`config.mk`:
```
export PLATFORM = ihp-sg13g2
export DESIGN_NAME = rf_multiport
export DESIGN_NICKNAME = d
export VERILOG_FILES = /design/src/rtl/rf_pkg.sv /design/src/rtl/rf_read_port.sv /design/src/rtl/rf_multiport.sv
export SDC_FILE = /design/constraint.sdc
export NUM_CORES = 2
export LEC_CHECK = 0
export ABC_CLOCK_PERIOD_IN_PS = 1700
export BUFFER_PORTS_ARGS = -buffer_cell sg13g2_buf_2
export CAP_MARGIN = 10
export CORE_ASPECT_RATIO = 0.9
export CORE_MARGIN = 20
export CORE_UTILIZATION = 40
export DETAILED_ROUTE_END_ITERATION = 7
export PLACE_DENSITY = 0.63
export REMOVE_ABC_BUFFERS = 1
export SYNTH_ARGS = -nofsm -noshare
export SYNTH_HDL_FRONTEND = slang
export SYNTH_SLANG_ARGS = --single-unit
```
`constraint.sdc`:
```
create_clock -name CLK -period 1.7 [get_ports CLK]
set_input_delay 0.34 -clock CLK [delete_from_list [all_inputs] [get_ports CLK]]
set_output_delay 0.34 -clock CLK [all_outputs]
set_load 0.02 [all_outputs]
```
`src/rtl/rf_pkg.sv`:
```
// Shared types and constants for the multiport register file.
package rf_pkg;

    localparam int BYTE_W = 8;

    typedef enum logic {
        CLEAR,
        RUN
    } rf_state_e;

endpackage

```
`src/rtl/rf_read_port.sv`:
```
// One registered read port: address mux, optional write-first forwarding, output register.
// Forwarding is compiled in only when RF_BYPASS_EN is defined; otherwise collisions read-first.
module rf_read_port
    import rf_pkg::*;
#(
    parameter int WSIZE    = 4,
    parameter int AWIDTH   = 5,
    parameter int ZERO_REG = 1
) (
    input  logic                      clk,
    input  logic                      rst_n,
    input  logic                      ready,
    input  logic [WSIZE*BYTE_W-1:0]   mem [2**AWIDTH],
    input  logic [AWIDTH-1:0]         addr,
`ifdef RF_BYPASS_EN
    input  logic [WSIZE-1:0]          wr_be,
    input  logic [AWIDTH-1:0]         wr_addr,
    input  logic [WSIZE*BYTE_W-1:0]   wr_data,
`endif
    output logic [WSIZE*BYTE_W-1:0]   dr
);

    logic [WSIZE*BYTE_W-1:0] rd_word;

    // wr_be arrives already masked for CLEAR state and for the zero register
    always_comb begin
        rd_word = mem[addr];
`ifdef RF_BYPASS_EN
        for (int i = 0; i < WSIZE; i++) begin
            if (wr_be[i] && (wr_addr == addr)) begin
                rd_word[i*BYTE_W +: BYTE_W] = wr_data[i*BYTE_W +: BYTE_W];
            end
        end
`endif
        if ((ZERO_REG != 0) && (addr == '0)) begin
            rd_word = '0;
        end
    end

    always_ff @(posedge clk) begin
        if (!rst_n || !ready) begin
            dr <= '0;
        end else begin
            dr <= rd_word;
        end
    end

endmodule

```
`src/rtl/rf_multiport.sv`:
```
// Multiport register file: byte-enabled write port, NRD registered read ports, post-reset clear sweep.
// Define RF_BYPASS_EN for write-first forwarding on same-address collisions.
module rf_multiport
    import rf_pkg::*;
#(
    parameter int WSIZE    = 4,
    parameter int AWIDTH   = 5,
    parameter int NRD      = 2,
    parameter int ZERO_REG = 1
) (
    input  logic                        CLK,
    input  logic                        RST_N,
    input  logic [WSIZE-1:0]            WE,
    input  logic [AWIDTH-1:0]           AW,
    input  logic [WSIZE*BYTE_W-1:0]     DW,
    input  logic [NRD*AWIDTH-1:0]       AR,
    output logic [NRD*WSIZE*BYTE_W-1:0] DR,
    output logic                        READY
);

    localparam int DEPTH = 2**AWIDTH;
    localparam int W     = WSIZE*BYTE_W;

    rf_state_e         state, state_nxt;
    logic [AWIDTH-1:0] cnt, cnt_nxt;
    logic [WSIZE-1:0]  wr_be;
    logic [W-1:0]      mem [DEPTH];

    always_ff @(posedge CLK) begin
        if (!RST_N) begin
            state <= CLEAR;
            cnt   <= '0;
        end else begin
            state <= state_nxt;
            cnt   <= cnt_nxt;
        end
    end

    always_comb begin
        state_nxt = state;
        cnt_nxt   = cnt;
        case (state)
            CLEAR: begin
                cnt_nxt = cnt + AWIDTH'(1);
                if (cnt == AWIDTH'(DEPTH-1)) begin
                    state_nxt = RUN;
                    cnt_nxt   = '0;
                end
            end
            RUN: begin
                state_nxt = RUN;
            end
            default: begin
                state_nxt = CLEAR;
                cnt_nxt   = '0;
            end
        endcase
    end

    assign READY = (state == RUN);

    // Effective byte enables: no writes outside RUN, during reset, or to the zero register
    assign wr_be = (RST_N && (state == RUN) && !((ZERO_REG != 0) && (AW == '0))) ? WE : '0;

    // Storage has no reset; the clear sweep defines its contents
    always_ff @(posedge CLK) begin
        if (RST_N && (state == CLEAR)) begin
            mem[cnt] <= '0;
        end else begin
            for (int i = 0; i < WSIZE; i++) begin
                if (wr_be[i]) begin
                    mem[AW][i*BYTE_W +: BYTE_W] <= DW[i*BYTE_W +: BYTE_W];
                end
            end
        end
    end

    for (genvar p = 0; p < NRD; p++) begin : g_rd
        rf_read_port #(
            .WSIZE    (WSIZE),
            .AWIDTH   (AWIDTH),
            .ZERO_REG (ZERO_REG)
        ) u_rd (
            .clk     (CLK),
            .rst_n   (RST_N),
            .ready   (READY),
            .mem     (mem),
            .addr    (AR[p*AWIDTH +: AWIDTH]),
`ifdef RF_BYPASS_EN
            .wr_be   (wr_be),
            .wr_addr (AW),
            .wr_data (DW),
`endif
            .dr      (DR[p*W +: W])
        );
    end

endmodule

```
`ihp-sg13g2_excerpts/config.mk`:
```
# Excerpt of ihp-sg13g2/config.mk
# The design's config.mk overrides what is set with ?=.
export DONT_USE_CELLS += \
sg13g2_lgcp_1 \
sg13g2_sighold \
sg13g2_slgcp_1 \
sg13g2_dfrbp_2
export IO_PLACER_V ?= Metal2
export IO_PLACER_H ?= Metal3
export CORE_MARGIN ?= 17.5
export PLACE_DENSITY ?= 0.65
export MIN_ROUTING_LAYER    ?= Metal2
export MAX_ROUTING_LAYER    ?= Metal5
```
`ihp-sg13g2_excerpts/tech.lef`:
```
# Excerpt of ihp-sg13g2/lef/sg13g2_tech.lef
LAYER Metal2
  TYPE ROUTING ;
  DIRECTION VERTICAL ;
  PITCH 0.48 ;
  WIDTH 0.20 ;
END Metal2
LAYER Metal3
  TYPE ROUTING ;
  DIRECTION HORIZONTAL ;
  PITCH 0.42 ;
  WIDTH 0.20 ;
END Metal3
LAYER Metal4
  TYPE ROUTING ;
  DIRECTION VERTICAL ;
  PITCH 0.48 ;
  WIDTH 0.20 ;
END Metal4
LAYER Metal5
  TYPE ROUTING ;
  DIRECTION HORIZONTAL ;
  PITCH 0.42 ;
  WIDTH 0.20 ;
END Metal5
# Excerpt of ihp-sg13g2/lef/sg13g2_stdcell.lef
SITE CoreSite
  CLASS CORE ;
  SIZE 0.48 BY 3.78 ;
END CoreSite
```
`ihp-sg13g2_excerpts/setRC.tcl`:
```
# Excerpt of ihp-sg13g2/setRC.tcl
# kohm/um and pF/um, for estimates until the routed wires are extracted.
set_layer_rc -layer Metal2 -resistance 2.53519E-03 -capacitance 1.69121E-04
set_layer_rc -layer Metal3 -resistance 1.54329E-03 -capacitance 1.82832E-04
set_layer_rc -layer Metal4 -resistance 6.31424E-04 -capacitance 1.66454E-04
set_layer_rc -layer Metal5 -resistance 6.84051E-04 -capacitance 8.57431E-05
set_wire_rc -signal -resistance 2.07259E-03 -capacitance 1.73072E-04
set_wire_rc -clock -resistance 2.48603E-03 -capacitance 1.44812E-04
```
`ihp-sg13g2_excerpts/cells.lib`:
```
/* Parts of the Liberty data used for synthesis and timing (excerpt, values as in the source). It
   holds, for a selection of cell families, the type with the most total area after synthesis. It
   also covers part of the worst setup path after synthesis. Some of that path's arcs have their
   delay table, with only the index points near the path's slews and loads. Where several tables fit
   an arc's edges, the slowest sets its delay; tables that set no delay on this path are left out.
   Everything else is left out. */
/* ihp-sg13g2/lib/sg13g2_stdcell_typ_1p20V_25C.lib */
library (sg13g2_stdcell_typ_1p20V_25C) {
  delay_model : table_lookup;
  capacitive_load_unit (1,pf);
  leakage_power_unit : "1pW";
  time_unit : "1ns";
  voltage_unit : "1V";
  nom_temperature : 25;
  nom_voltage : 1.2;
  operating_conditions (sg13g2_stdcell_typ_1p20V_25C) {
    process : 1;
    temperature : 25;
    voltage : 1.2;
  }
  lu_table_template (TIMING_DELAY_7x7ds1) {
    variable_1 : input_net_transition;
    variable_2 : total_output_net_capacitance;
  }
  cell (sg13g2_a21o_1) {
    area : 12.7008;
    cell_leakage_power : 158.296;
    pin (X) {
      direction : "output";
      function : "((A1*A2)+B1)";
    }
    pin (A1) {
      direction : "input";
      capacitance : 0.00271758;
    }
    pin (A2) {
      direction : "input";
      capacitance : 0.00280734;
    }
    pin (B1) {
      direction : "input";
      capacitance : 0.00263163;
    }
  }
  cell (sg13g2_a221oi_1) {
    area : 14.5152;
    pin (Y) {
      direction : "output";
      function : "!((A1*A2)+(B1*B2)+C1)";
      timing () {
        related_pin : "B1";
        timing_sense : negative_unate;
        timing_type : combinational;
        when : "(A1 * !A2 * B2 * !C1)";
        cell_rise (TIMING_DELAY_7x7ds1) {
          index_1 ("0.0186, 0.0966");
          index_2 ("0.001, 0.0234, 0.039");
          values ( \
            "0.0954356, 0.296232, 0.433787", \
            "0.122105, 0.32595, 0.464102" \
          );
        }
      }
    }
    pin (A1) {
      direction : "input";
      capacitance : 0.00296655;
    }
    pin (A2) {
      direction : "input";
      capacitance : 0.00300247;
    }
    pin (B1) {
      direction : "input";
      capacitance : 0.00292453;
    }
    pin (B2) {
      direction : "input";
      capacitance : 0.00302059;
    }
    pin (C1) {
      direction : "input";
      capacitance : 0.0028559;
    }
  }
  cell (sg13g2_buf_4) {
    area : 14.5152;
    pin (X) {
      direction : "output";
      function : "A";
      timing () {
        related_pin : "A";
        timing_sense : positive_unate;
        timing_type : combinational;
        cell_fall (TIMING_DELAY_7x7ds1) {
          index_1 ("0.0186, 0.0966, 0.174");
          index_2 ("0.001, 0.0936, 0.156");
          values ( \
            "0.0624446, 0.126646, 0.162059", \
            "0.0998451, 0.165055, 0.200625", \
            "0.124525, 0.191821, 0.227359" \
          );
        }
      }
    }
    pin (A) {
      direction : "input";
      capacitance : 0.00370215;
    }
  }
  cell (sg13g2_buf_8) {
    area : 23.5872;
    pin (X) {
      direction : "output";
      function : "A";
      timing () {
        related_pin : "A";
        timing_sense : positive_unate;
        timing_type : combinational;
        cell_fall (TIMING_DELAY_7x7ds1) {
          index_1 ("0.0186, 0.0966, 0.174");
          index_2 ("0.001, 0.1872");
          values ( \
            "0.0630408, 0.128584", \
            "0.100198, 0.166951", \
            "0.124937, 0.193854" \
          );
        }
      }
    }
    pin (A) {
      direction : "input";
      capacitance : 0.00856578;
    }
  }
  cell (sg13g2_dfrbpq_1) {
    area : 48.9888;
    cell_leakage_power : 510.516;
    pin (Q) {
      direction : "output";
      function : "IQ";
    }
    pin (CLK) {
      direction : "input";
      capacitance : 0.00276968;
    }
    pin (D) {
      direction : "input";
      capacitance : 0.00141962;
    }
    pin (RESET_B) {
      direction : "input";
      capacitance : 0.00508666;
    }
    ff (IQ,IQN) {
      clear : "RESET_B'";
      clocked_on : "CLK";
      next_state : "D";
    }
  }
  cell (sg13g2_mux4_1) {
    area : 38.1024;
    cell_leakage_power : 464.975;
    pin (X) {
      direction : "output";
      function : "(A0*(!S0*!S1))+(A1*(S0*!S1))+(A2*(!S0*S1))+(A3*(S0*S1))";
    }
    pin (A0) {
      direction : "input";
      capacitance : 0.0027824;
    }
    pin (A1) {
      direction : "input";
      capacitance : 0.00275974;
    }
    pin (A2) {
      direction : "input";
      capacitance : 0.00278105;
    }
    pin (A3) {
      direction : "input";
      capacitance : 0.00284281;
    }
    pin (S0) {
      direction : "input";
      capacitance : 0.00824878;
    }
    pin (S1) {
      direction : "input";
      capacitance : 0.00501805;
    }
  }
  cell (sg13g2_nor2b_2) {
    area : 12.7008;
    pin (Y) {
      direction : "output";
      function : "!(A+!B_N)";
      timing () {
        related_pin : "A";
        timing_sense : negative_unate;
        timing_type : combinational;
        cell_fall (TIMING_DELAY_7x7ds1) {
          index_1 ("0.0186, 0.0966");
          index_2 ("0.001, 0.0468");
          values ( \
            "0.0200522, 0.0762119", \
            "0.0392955, 0.122412" \
          );
        }
      }
    }
    pin (A) {
      direction : "input";
      capacitance : 0.00567165;
    }
    pin (B_N) {
      direction : "input";
      capacitance : 0.00268047;
    }
  }
  cell (sg13g2_or2_2) {
    area : 10.8864;
    pin (X) {
      direction : "output";
      function : "(A+B)";
      timing () {
        related_pin : "A";
        timing_sense : positive_unate;
        timing_type : combinational;
        cell_fall (TIMING_DELAY_7x7ds1) {
          index_1 ("0.0186, 0.0966");
          index_2 ("0.001, 0.0468");
          values ( \
            "0.120569, 0.199018", \
            "0.151225, 0.230196" \
          );
        }
      }
    }
    pin (A) {
      direction : "input";
      capacitance : 0.00245609;
    }
    pin (B) {
      direction : "input";
      capacitance : 0.00228363;
    }
  }
  cell (sg13g2_or3_1) {
    area : 12.7008;
    pin (X) {
      direction : "output";
      function : "(A+B+C)";
      timing () {
        related_pin : "B";
        timing_sense : positive_unate;
        timing_type : combinational;
        cell_fall (TIMING_DELAY_7x7ds1) {
          index_1 ("0.0186, 0.0966");
          index_2 ("0.001, 0.0234, 0.039");
          values ( \
            "0.128107, 0.203094, 0.240933", \
            "0.156272, 0.231527, 0.269774" \
          );
        }
      }
    }
    pin (A) {
      direction : "input";
      capacitance : 0.00259423;
    }
    pin (B) {
      direction : "input";
      capacitance : 0.00252763;
    }
    pin (C) {
      direction : "input";
      capacitance : 0.00240308;
    }
  }
}
```
======== The excerpt's cells in the synthesized netlist ========
cells by type
  cell type         number  area of all instances (µm²)
  dfrbpq_1          1094    53593.7
  mux4_1            400     15241.0
  a21o_1            978     12421.4
  nor2b_2           776     9855.8
  buf_8             176     4151.3
  a221oi_1          226     3280.4
  buf_4             199     2888.5
  or3_1             13      165.1
  or2_2             1       10.9
  other types (30)  1823    18568.8
  all cells         5686    120177.0

======== Worst setup path after synthesis, arc by arc ========
Ideal clock, no wire load.
launch
  path type ............................... input to register
  arrival at the input port ............... 0.3400 ns
arcs
  cell type  timing arc  transitions  input transition (ns)  fanout  load (pF)  arc delay (ns)
  buf_8      A->X        fall->fall   0.0000                 8       0.0242     0.0623
  or2_2      A->X        fall->fall   0.0240                 1       0.0084     0.1354
  buf_8      A->X        fall->fall   0.0411                 3       0.0233     0.0817
  buf_16     A->X        fall->fall   0.0251                 10      0.0385     0.0729
  or3_1      B->X        fall->fall   0.0234                 1       0.0036     0.1384
  buf_4      A->X        fall->fall   0.0360                 4       0.0117     0.0782
  a221oi_1   B1->Y       fall->rise   0.0248                 1       0.0087     0.1667
  buf_8      A->X        rise->rise   0.1770                 8       0.0466     0.1376
  nor2b_2    A->Y        rise->fall   0.0430                 1       0.0026     0.0283
  a21o_1     B1->X       fall->fall   0.0225                 1       0.0014     0.0930
at the end point
  arrival time ............................ 1.3345 ns
  required time ........................... 1.5811 ns
  slack ................................... 0.2466 ns

==> results by group <==
Place
  – Port Buffers: 117
  – HPWL after detailed placement: 265000 um
  – RD Place Congestion: 0.564

Clock tree
  – Clk buf depth: 4
  – CTS tree: done
  – H-tree Lvls: 5
  – Sink Count: ~1100
  – Worst-path clk slew: 20 ps
  – Root buffer cell: buf_16
  – CTS Buf Count: 186
  – Clock Latency Late Sink: 450 ps

Worst setup path
  – Crit path kind: input port to flip-flop
  – Slowest-stage cell, CP: mux4_1
  – Worst path cell trace: buf_2 -> buf_16 -> buf_16 -> buf_1 -> buf_8 -> buf_8 -> buf_2 -> mux4_1 -> a221oi_1 -> a221oi_1 -> buf_2
  – Crit path max-delay family: buffers and inverters
  – Crit path largest cell delay: 270 ps
  – Buf/Inv on CP: 8
  – CP startpoint: AR[0]
  – CP Data Arrival Time: just over 2000 ps
  – R2r startpoint: cnt[0]
  – Startpoint Class: input port
  – Required time of the critical path: slightly above 2000 ps
  – Crit path max fanout: 8
  – Setup crit end kind: flip-flop
  – CP dominant cell by count: buf_2

STA
  – Fin crit share: 1.01
  – Max-fanout violation count: 1
  – Slew headroom: 0.829
  – Max Slew Vio Count: 0
  – Worst slew pin tran: approximately 430 ps
  – RSZ-0062 raised after global routing: true
  – Period minus WS final: 1720 ps
  – Setup violators final: 1
  – PnR worst setup slack: -15.6 ps
  – Final Hold Fails: 0
  – Setup_tns: -15.6 ps
  – Post-route clock skew: 26.4 ps
  – Fmax: 0.583 GHz

Route
  – Post-DR wirelength/cell: 46.1 um
  – WL Metal4: 20100 um
  – WL Metal2: approximately 160000 um
  – DRT antenna net count: 0
  – Detailed-route DRC error count: 0
  – Drt pass-1 iters: 5
  – Metal3 WL: 167000 um
  – DR top layer: Metal5
  – Drt initial violations: 3710
  – Via count: between 50000 and 60000
  – WL final: roughly 350000 um
  – DR vias/cell: around 7

Finish
  – Fin nets: 7544
  – Fill count: 16300
  – Area growth syn-to-layout: 19.8%
  – Share of layout cells above drive strength 1: 0.241

Floorplan
  – Num tapcells: 0
  – Ports: between 100 and 150
  – Starting density of the core: 0.405
  – Die H: 560 um
  – Total core area: 297000 um2
  – Site row count: 136
  – Die width: around 600 um
  – Full die area: around 350000 um2

Power and ir drop
  – Post-layout power: around 0.064 W
  – Leak: approximately 11000 nW
  – Pwr dens: 447 nW/um2
  – Peak supply drop: between 15 and 20 mV

Logic synthesis
  – Xor/xnor share of the synthesized area: 0.000483
  – Post-synthesis cell type count: 39
  – Sequential area share after synthesis: 0.446
  – Number of synthesized register bits: 1094
  – Mux cell area share after synthesis: 0.157
  – Main combinational cell family by area after synthesis: compound AO/OA/AOI/OAI gates
  – Yosys warnings: 1
  – Mean Syn Cell Area: 21.1 um2
  – Post-synthesis compound-gate area fraction: 0.163
  – Simple-gate share of the synthesized area: 0.141
  – Mapped Area: approximately 120000 um2
  – Post-Syn Instances: 5686
  – Most used DFF post-synth: dfrbpq_1

Global routing
  – GR Util All Layers: 0.126
  – Global route overflow: 0
  – First-pass GRT wire length: 477000 um
  – Initial antenna violation count: 5
  – Pin count of the biggest net entering global routing: 17
  – Via count of the first global-routing pass: 51700

Outcome
  – Failing checks: max-fanout violations, negative setup slack
  – Status: complete, but fails checks

Flow run
  – Max Cap Viol: 0

Hold path
  – HP Start: DW[6]
  – Hold/Removal Path Class: input port to flip-flop
-- flip-flops by register name, summed over array words and instances (netlist names) --
signal,count
READY,1
cnt,5
g_rd.u_rd.dr,64
mem,1024
-- per-layer routing --
metal,GRT usage,vias up
Metal1,-,24200
Metal2,0.269,24600
Metal3,0.222,2270
Metal4,0.0112,162
Metal5,0.00379,-
-- cells in the mapped netlist (176+ instances only) --
cell type	number	area, um2
nor2b_1	254	2300
o21ai_1	210	1910
buf_2	176	1600
a21o_1	978	12400
dfrbpq_1	1094	53600
nor2b_2	776	9860
buf_8	176	4150
buf_4	199	2890
mux2_1	197	3570
a221oi_1	226	3280
mux4_1	400	15200
buf_1	208	1510
-- final timing paths --
kind,cells past startpoint,to,slack (ps)
worst min-delay path,2,mem[646],150
worst min register to register,1,mem[1002],270
worst max register to register,9,mem[346],0
worst max-delay path,11,g_rd[0].u_rd.dr[16],-20
-- layout make-up --
cell class	instances	area, um2	area share
tie	1094	7940	0.0552
inverter	43	241	0.00168
timing repair buffer	1300	17900	0.124
antenna	2	10.9	0.0000756
multi-input combinational	3772	55400	0.385
clock buffer	195	8850	0.0615
clock inverter	1	7.26	0.0000504
sequential	1094	53600	0.372
-- layout by cell type (no fill, tap or decap), types with 148 or more instances in the layout --
cell type | synthesis | final
buf_8 | 176 | 379
buf_2 | 176 | 301
buf_16 | 17 | 223
mux4_1 | 400 | 400
mux2_1 | 197 | 197
dfrbpq_1 | 1094 | 1093
buf_1 | 208 | 506
a21o_1 | 978 | 978
nor2b_2 | 776 | 776
tiehi | 1 | 1094
and2_1 | 148 | 148
o21ai_1 | 210 | 210
nor2b_1 | 254 | 254
a221oi_1 | 226 | 226
-- metrics by stage --
stage	cell area (um2)	cells	setup WS, ps	hold WS, ps	util
3_3_place_gp	135000	7289	-262	265	0.454
6_report	144000	7501	-15.6	148	0.485
2_1_floorplan	117000	6003	-1410	254	-
4_1_cts	144000	7490	2.20	18.0	0.484
5_1_grt	144000	7501	-5.43	18.2	0.485
3_5_place_dp	135000	7293	-595	268	0.455
-- report_power, final --
part | internal, W | switching (W)
registers | 0.0350 | 0.0000522
clock network | 0.0167 | 0.00860
logic | 0.00193 | 0.00208
-- kinds of logic after synthesis --
kind of cell,Yosys count
and+or+nand+nor,1561
muxes,597
AOI/OAI and AO/OA,1610
buffers and inverters,819
xor gates and xnor gates,4
DFF,1094
other,1
-- what timing repair did --
action                                  in CTS  in global routing
resized for setup                            2                  7
pin swaps                                    1                 10
endpoints found under the setup margin       9                214
endpoints found under the hold margin        6                  0
setup buffers                                0                  9
hold buffers                                 1                  0
Power figures use the tool's default switching activity.
